`src/rtl/mem_port_arbiter_pkg.sv`:
```
// Shared definitions for the memory port arbiter: widths, requester indices
// and the access state encoding.
package mem_port_arbiter_pkg;

    localparam int ADDR_W = 16;
    localparam int WORD_W = 16;
    localparam int NREQ   = 3;

    localparam int REQ_LD = 0;
    localparam int REQ_IF = 1;
    localparam int REQ_DT = 2;

    typedef enum logic [1:0] {
        IDLE,
        HI,
        LO,
        DONE
    } arb_state_t;

endpackage

```
`src/rtl/mem_port_arbiter_pick.sv`:
```
// mem_arb_pick: combinational priority picker for the memory port arbiter.
// The loader always wins. With ARB_ROUND_ROBIN_EN defined, fetch and data
// alternate using the last-granted pointer; otherwise data beats fetch.
module mem_arb_pick
    import mem_port_arbiter_pkg::*;
(
    input  logic [NREQ-1:0] req_i,
    input  logic            last_dt_i,
    output logic [NREQ-1:0] win_o
);

`ifndef ARB_ROUND_ROBIN_EN
    logic unused_last_dt;
    assign unused_last_dt = last_dt_i;
`endif

    // Select exactly one requester, loader first, then fetch/data policy.
    always_comb begin
        win_o = '0;
        if (req_i[REQ_LD]) begin
            win_o[REQ_LD] = 1'b1;
        end
`ifdef ARB_ROUND_ROBIN_EN
        else if (req_i[REQ_IF] && req_i[REQ_DT]) begin
            if (last_dt_i) begin
                win_o[REQ_IF] = 1'b1;
            end else begin
                win_o[REQ_DT] = 1'b1;
            end
        end
`endif
        else if (req_i[REQ_DT]) begin
            win_o[REQ_DT] = 1'b1;
        end else if (req_i[REQ_IF]) begin
            win_o[REQ_IF] = 1'b1;
        end
    end

endmodule

```
`src/rtl/mem_port_arbiter.sv`:
```
// mem_port_arbiter: shares one byte-wide memory port between the loader,
// instruction fetch and data access. Word accesses become two byte beats,
// high byte at the even address. Odd-address word accesses are rejected.
// Optional feature macro: ARB_ROUND_ROBIN_EN (fetch/data alternate).
module mem_port_arbiter #(
    parameter int ADDR_W = 16,
    parameter int WORD_W = 16,
    parameter int NREQ   = 3
) (
    input  logic                   clock,
    input  logic                   reset,
    input  logic [NREQ-1:0]        req,
    input  logic [NREQ-1:0]        we,
    input  logic [NREQ-1:0]        bsel,
    input  logic [NREQ*ADDR_W-1:0] addr,
    input  logic [NREQ*WORD_W-1:0] wdata,
    output logic [NREQ-1:0]        gnt,
    output logic [NREQ-1:0]        done,
    output logic [WORD_W-1:0]      rdata,
    output logic                   odd_err,
    output logic                   mem_en,
    output logic                   mem_we,
    output logic [ADDR_W-1:0]      mem_addr,
    output logic [7:0]             mem_wdata,
    input  logic [7:0]             mem_rdata
);

    import mem_port_arbiter_pkg::*;

    arb_state_t          state_q, state_d;
    logic [NREQ-1:0]     sel_q, sel_d;
    logic                we_q, we_d;
    logic                bsel_q, bsel_d;
    logic [ADDR_W-1:0]   addr_q, addr_d;
    logic [WORD_W-1:0]   wdata_q, wdata_d;
    logic                err_q, err_d;
    logic [7:0]          hi_q, hi_d;

    logic [NREQ-1:0]     win;
    logic                last_dt;
    logic                win_we;
    logic                win_bsel;
    logic [ADDR_W-1:0]   win_addr;
    logic [WORD_W-1:0]   win_wdata;

    mem_arb_pick u_pick (
        .req_i     (req),
        .last_dt_i (last_dt),
        .win_o     (win)
    );

`ifdef ARB_ROUND_ROBIN_EN
    logic last_dt_q, last_dt_d;

    // Move the fetch/data pointer only on fetch or data grants.
    always_comb begin
        last_dt_d = last_dt_q;
        if (state_q == IDLE && !reset && (win[REQ_IF] || win[REQ_DT])) begin
            last_dt_d = win[REQ_DT];
        end
    end

    // Pointer register; after reset data counts as last granted.
    always_ff @(posedge clock or posedge reset) begin
        if (reset) begin
            last_dt_q <= 1'b1;
        end else begin
            last_dt_q <= last_dt_d;
        end
    end

    assign last_dt = last_dt_q;
`else
    assign last_dt = 1'b1;
`endif

    // Route the winning requester's fields to the capture registers.
    always_comb begin
        win_we    = 1'b0;
        win_bsel  = 1'b0;
        win_addr  = '0;
        win_wdata = '0;
        for (int n = 0; n < NREQ; n++) begin
            if (win[n]) begin
                win_we    = we[n];
                win_bsel  = bsel[n];
                win_addr  = addr[n*ADDR_W +: ADDR_W];
                win_wdata = wdata[n*WORD_W +: WORD_W];
            end
        end
    end

    // Access sequencer: next state, field capture and port outputs.
    always_comb begin
        state_d   = state_q;
        sel_d     = sel_q;
        we_d      = we_q;
        bsel_d    = bsel_q;
        addr_d    = addr_q;
        wdata_d   = wdata_q;
        err_d     = err_q;
        hi_d      = hi_q;
        gnt       = '0;
        done      = '0;
        rdata     = '0;
        odd_err   = 1'b0;
        mem_en    = 1'b0;
        mem_we    = 1'b0;
        mem_addr  = '0;
        mem_wdata = '0;
        case (state_q)
            IDLE: begin
                gnt = reset ? '0 : win;
                if (|win) begin
                    sel_d   = win;
                    we_d    = win_we;
                    bsel_d  = win_bsel;
                    addr_d  = win_addr;
                    wdata_d = win_wdata;
                    err_d   = !win_bsel && win_addr[0];
                    state_d = (!win_bsel && win_addr[0]) ? DONE : HI;
                end
            end
            HI: begin
                mem_en    = 1'b1;
                mem_we    = we_q;
                mem_addr  = addr_q;
                mem_wdata = bsel_q ? wdata_q[7:0] : wdata_q[15:8];
                state_d   = bsel_q ? DONE : LO;
            end
            LO: begin
                mem_en    = 1'b1;
                mem_we    = we_q;
                mem_addr  = {addr_q[ADDR_W-1:1], 1'b1};
                mem_wdata = wdata_q[7:0];
                hi_d      = mem_rdata;
                state_d   = DONE;
            end
            DONE: begin
                done    = sel_q;
                odd_err = err_q;
                if (err_q || we_q) begin
                    rdata = '0;
                end else if (bsel_q) begin
                    rdata = {{(WORD_W-8){1'b0}}, mem_rdata};
                end else begin
                    rdata = {hi_q, mem_rdata};
                end
                state_d = IDLE;
            end
            default: begin
                state_d = IDLE;
            end
        endcase
    end

    // State and captured-field registers.
    always_ff @(posedge clock or posedge reset) begin
        if (reset) begin
            state_q <= IDLE;
            sel_q   <= '0;
            we_q    <= 1'b0;
            bsel_q  <= 1'b0;
            addr_q  <= '0;
            wdata_q <= '0;
            err_q   <= 1'b0;
            hi_q    <= '0;
        end else begin
            state_q <= state_d;
            sel_q   <= sel_d;
            we_q    <= we_d;
            bsel_q  <= bsel_d;
            addr_q  <= addr_d;
            wdata_q <= wdata_d;
            err_q   <= err_d;
            hi_q    <= hi_d;
        end
    end

endmodule
```
`config.mk`:
```
export PLATFORM = ihp-sg13g2
export DESIGN_NAME = mem_port_arbiter
export DESIGN_NICKNAME = d
export VERILOG_FILES = /design/src/rtl/mem_port_arbiter_pkg.sv /design/src/rtl/mem_port_arbiter_pick.sv /design/src/rtl/mem_port_arbiter.sv
export SDC_FILE = /design/constraint.sdc
export NUM_CORES = 1
export LEC_CHECK = 0
export BUFFER_PORTS_ARGS = -buffer_cell sg13g2_buf_2
export CORE_MARGIN = 20
export CORE_UTILIZATION = 41
export DETAILED_ROUTE_END_ITERATION = 12
export GPL_TIMING_DRIVEN = 0
export PLACE_DENSITY = 0.71
export SYNTH_ARGS = -nofsm -noshare
export SYNTH_HDL_FRONTEND = slang
export SYNTH_HIERARCHICAL = 1
export SYNTH_SLANG_ARGS = --single-unit
```
`constraint.sdc`:
```
create_clock -name clock -period 1.45 [get_ports clock]
set_clock_uncertainty 0.15 [all_clocks]
set_input_delay 0.0725 -clock clock [delete_from_list [all_inputs] [get_ports clock]]
set_output_delay 0.0725 -clock clock [all_outputs]
set_load 0.01 [all_outputs]
```
==> results of run 1 <==
==> metal layers <==
layer / routed length (um) / vias up / global-route usage (%)
Metal1: - / 1658 / -
Metal2: 9700 / 1498 / 25.5
Metal3: 7090 / 87 / 13.8
Metal4: 515 / 2 / 0.0964
Metal5: 2 / - / 0
==> layout make-up <==
class / count / area [um2] / area share, %
Multi-Input combinational cell: 224 / 2550 / 32.1
Timing Repair Buffer: 248 / 2510 / 31.6
Sequential cell: 48 / 2360 / 29.5
Buffer: 25 / 321 / 4.03
Clock buffer: 9 / 131 / 1.64
Inverter: 17 / 94.3 / 1.18
==> worst paths after layout <==
path                            slack, ps         end  depth (start not counted)       start
min in group asynchronous             190   addr_q[9]                          4       reset
worst max-delay path                   70   addr_q[7]                          9      req[0]
worst min-delay path                   20  wdata_q[7]                          4   wdata[39]
max in group asynchronous             600     hi_q[1]                          5       reset
worst max register to register        110   addr_q[9]                          8  state_q[0]
worst min register to register        160       err_q                          2       err_q
==> repair_timing <==
| action | 4_1_cts | 5_1_grt |
|---|---|---|
| resized for setup | 12 | 6 |
| pin swaps | 6 | 3 |
| cloned | 0 | 0 |
| hold buffers | 39 | 2 |
| setup endpoints to repair | 39 | 39 |
| endpoints found under the hold margin | 40 | 2 |
| setup buffers | 7 | 4 |
==> state kept, by name, summed over array words and instances, names as in the netlist <==
register	flops
err_q	1
hi_q	8
addr_q	16
bsel_q	1
state_q	2
wdata_q	16
sel_q	3
we_q	1
==> report_power, final <==
| group | switching (uW) | internal, uW | total, uW |
|---|---|---|---|
| Sequential | 201 | 2620 | 2820 |
| Clock | 289 | 229 | 517 |
| Combinational | 1040 | 1380 | 2430 |
| Total | 1530 | 4230 | 5760 |
==> through the flow <==
stage | total power, uW | cell area [um2] | util (%) | setup TNS, ps | instances
floorplan | 4240 | 5360 | - | 0 | 316
global placement | 5010 | 6840 | 54.9 | -9780 | 479
detailed placement | 5130 | 7080 | 56.8 | -9440 | 512
CTS | 5760 | 7910 | 63.5 | 0 | 566
global route | 6040 | 7970 | 63.9 | -0.343 | 571
finish | 5760 | 7970 | 63.9 | 0 | 571
==> worst max-delay path, stage by stage <==
cell and delay (ps):
buf_2 70, nor3_2 180, buf_2 140, buf_1 170, buf_1 160, buf_1 180
a22oi_1 110, o21ai_1 120, mux2_1 130
==> impl_metrics.json, run 1 <==
{
  "syn-cell-area_mm2": 0.00536,
  "endpoint_kind": "register",
  "ioPinCount": 164,
  "drive_above_1_share_pct": 37.0,
  "setup_ws_ps": 68.5,
  "whs_ps": 15.6,
  "ir_drop_mv": 9.68,
  "syn_nets": 431,
  "cp_data_arrival_time_ps": 1340,
  "clockRootBuffer": "buf_4",
  "area_growth_pct": 48.6,
  "drc_errors": 0,
  "num_rows": 29,
  "maxSlewHeadroom_pct": 89.1,
  "p_per_area_mw_per_mm2": 723,
  "cts.sinks": 48,
  "vias": 3245,
  "portBuffers": 163,
  "first_iter_violations": 152,
  "syn_inst": 316,
  "ant_nets": 0,
  "cp.required_ps": 1410,
  "place.gp.congestion": 0.591,
  "crit_path_start_kind": "input port",
  "period_share_pct": 95.3,
  "tap_cells": 0,
  "criticalPathCategory": "in -> reg",
  "grt_use_total_pct": 9.49,
  "dpl.hpwl_um": 13400,
  "grt_overflow_total": 0,
  "tightest_slew_ps": 273,
  "pre_cts_ws_ps": -511,
  "antenna_cells": 0,
  "hp-class": "in -> reg",
  "wl_per_cell_um": 30.3,
  "slew_violations": 0,
  "period_needed_ps": 1380,
  "cts_buffers": 9,
  "antenna_found_initial": 0,
  "finalHoldViolations": 0,
  "initial_utilization_pct": 43.0,
  "clk_pin_slew_worst_paths_ps": 50,
  "drt-vias-per-instance": 5.68,
  "htreeDepth": 3,
  "cts_tree": "done",
  "dieWidth_um": 154,
  "final_cell_mix": "buf_2, mux2_1, a22oi_1, dfrbpq_1, buf_1",
  "routed_wl_um": 17300,
  "fanout_violations": 0,
  "synth_area_per_cell_um2": 17.0,
  "die_h_um": 154,
  "grt_start_max_net_pins": 9,
  "critical_path.max_fanout": 8,
  "fp.coreArea_mm2": 0.0125,
  "insertion_delay_ps": 230,
  "outcome": "finished, final reports clean",
  "die_area_mm2": 0.0238,
  "grt_pass1_wl_um": 24900,
  "maxCapViolations": 0,
  "grt_pass1_vias": 3296,
  "mostFrequentLayoutCell": "buf_2",
  "fmax_ghz": 0.724,
  "nNetsFinal": 688,
  "n_fill_cell": 656,
  "setup_viol": 0,
  "cellLeakagePower_uw": 0.344,
  "drt-pass1-iter-count": 4,
  "cts_buffer_depth": 2,
  "yosysWarningCount": 4
}
Note: power is estimated with default switching activity, not from simulation.
==> inputs of run 2 (changes only) <==
--- a/config.mk
+++ b/config.mk
@@ -6,11 +6,13 @@
 export NUM_CORES = 1
 export LEC_CHECK = 0
 export BUFFER_PORTS_ARGS = -buffer_cell sg13g2_buf_2
+export CELL_PAD_IN_SITES_DETAIL_PLACEMENT = 2
+export CELL_PAD_IN_SITES_GLOBAL_PLACEMENT = 2
 export CORE_MARGIN = 20
-export CORE_UTILIZATION = 41
+export CORE_UTILIZATION = 29
 export DETAILED_ROUTE_END_ITERATION = 12
 export GPL_TIMING_DRIVEN = 0
-export PLACE_DENSITY = 0.71
+export PLACE_DENSITY_LB_ADDON = 0.1
 export SYNTH_ARGS = -nofsm -noshare
 export SYNTH_HDL_FRONTEND = slang
 export SYNTH_HIERARCHICAL = 1
==> run 2 against run 1 <==
First-iteration DRC count down 43%. Setup slack better by 22 ps. Sequential share of layout area about the same. Register-to-register slack about the same. Worst hold slack worse by 9.8 ps. Fmax up 1.6%. Cell count down 0.18%. Critical path type unchanged. Critical endpoint is now wdata_q[0].
==> impl_metrics.json, run 2 (same netlist as run 1, synthesis figures left out) <==
{
  "setup_ws_ps": 90.4,
  "ir_drop_mv": 13.5,
  "drt-vias-per-instance": 5.58,
  "vias": 3178,
  "num_rows": 35,
  "final_util_pct": 44.5,
  "tap_cells": 0,
  "insertion_delay_ps": 240,
  "rsz0062_at_grt": "no",
  "maxSlewHeadroom_pct": 89.0,
  "setup_viol": 0,
  "drive_above_1_share_pct": 37.2,
  "mostFrequentLayoutCell": "buf_2",
  "grt_pass1_vias": 3664,
  "fmax_ghz": 0.736,
  "cts.sinks": 48,
  "critical_path.max_fanout": 8,
  "drt-pass1-iter-count": 4,
  "cp_data_arrival_time_ps": 1320,
  "nNetsFinal": 687,
  "cp.required_ps": 1410,
  "p_clk_share_pct": 9.2,
  "fp.coreArea_mm2": 0.0179,
  "hp-class": "in -> reg",
  "routed_wl_um": 19900,
  "clockRootBuffer": "buf_4",
  "antenna_cells": 0,
  "intPower_uw": 4250,
  "pre_cts_ws_ps": -513,
  "cellLeakagePower_uw": 0.665,
  "outcome": "finished, final reports clean",
  "period_share_pct": 93.8,
  "die_h_um": 176,
  "first_iter_violations": 86,
  "area_growth_pct": 48.5,
  "power.switching_uw": 1620,
  "dieWidth_um": 176,
  "period_needed_ps": 1360,
  "grt_pass1_wl_um": 29100,
  "fanout_violations": 0,
  "criticalPathCategory": "in -> reg",
  "p_per_area_mw_per_mm2": 737,
  "die_area_mm2": 0.0310,
  "metal3_usage_pct": 12.9,
  "reg_top3": "addr_q (16), wdata_q (16), hi_q (8)",
  "comb_power_share_pct": 42.6,
  "top_usage_layer": "Metal2",
  "grt_use_total_pct": 8.67,
  "grtUsagemetal4_pct": 0.0147,
  "cts_buffer_depth": 2,
  "final_cell_mix": "buf_2, mux2_1, a22oi_1, dfrbpq_1, buf_1",
  "grt_start_max_net_pins": 9,
  "crit_path_start_kind": "input port",
  "initial_utilization_pct": 29.9,
  "place.gp.congestion": 0.547,
  "finalPower_uw": 5870,
  "htreeDepth": 3,
  "antenna_found_initial": 0,
  "ant_nets": 0,
  "finalHoldViolations": 0,
  "reg2reg_slack_ps": 120,
  "dpl.hpwl_um": 15800,
  "portBuffers": 163,
  "tightest_slew_ps": 276,
  "cts_buffers": 9,
  "switching_share_pct": 27.6,
  "clk_pin_slew_worst_paths_ps": 50,
  "pwr-share-seq_pct": 48.2,
  "use_metal2_pct": 23.0,
  "ioPinCount": 164,
  "grt_overflow_total": 0,
  "drc_errors": 0,
  "slew_violations": 0,
  "n_fill_cell": 1209,
  "maxCapViolations": 0,
  "cts_tree": "done",
  "endpoint_kind": "register",
  "wl_per_cell_um": 35.0
}
-- run 2: final timing paths --
path | start | end | cells after the start
setup / recovery | req[2] | wdata_q[0] | 11
hold / removal | req[2] | state_q[0] | 4
setup reg to reg | state_q[1] | wdata_q[0] | 7
hold reg to reg | err_q | err_q | 2
max in group asynchronous | reset | addr_q[9] | 5
min in group asynchronous | reset | bsel_q | 4
-- run 2: power by group through the flow --
stage	registers [uW]	clock network (uW)	logic, uW
finish	2830	539	2500
global route	2880	601	2730
CTS	2840	556	2510
detailed placement	2860	0	2350
global placement	2840	0	2230
floorplan	2780	0	1460
-- run 2: worst max-delay path, cell delays in order --
cell      delay [ps]
buf_2             70
nor2b_2           80
buf_4             80
buf_2            120
nor3_2           120
nand2b_2         120
buf_8             80
buf_4            130
buf_8            100
buf_2            160
mux2_1           200
-- run 2: through the flow --
stage,cells,hold WS (ps),instance area [um2],TNS [ps]
6_report,570,5.80,7960,0
5_1_grt,570,1.02,7960,0
4_1_cts,567,0.708,7930,0
3_5_place_dp,512,123,7080,-10360
3_3_place_gp,479,122,6840,-13440
2_1_floorplan,316,51.7,5360,0
-- run 2: layout make-up --
| type | count | area, um2 | share of cell area (%) |
|---|---|---|---|
| clock buffers | 9 | 131 | 1.64 |
| flip-flops and latches | 48 | 2360 | 29.6 |
| plain buffers | 25 | 330 | 4.15 |
| inverters | 17 | 94.3 | 1.18 |
| repair buffers | 247 | 2490 | 31.3 |
| multi-input cells | 224 | 2560 | 32.1 |
-- run 2: per-layer routing --
layer	share of wire (%)	wire length, um
Metal2	58	11600
Metal3	41	8260
Metal4	0.24	48
Metal5	0	0
-- run 2: what timing repair did --
item | CTS | global route
hold buffers | 39 | 0
gates resized for setup | 15 | 7
endpoints found under the setup margin | 47 | 30
endpoints found under the hold margin | 40 | 0
pin swaps | 3 | 2
setup buffers | 9 | 4
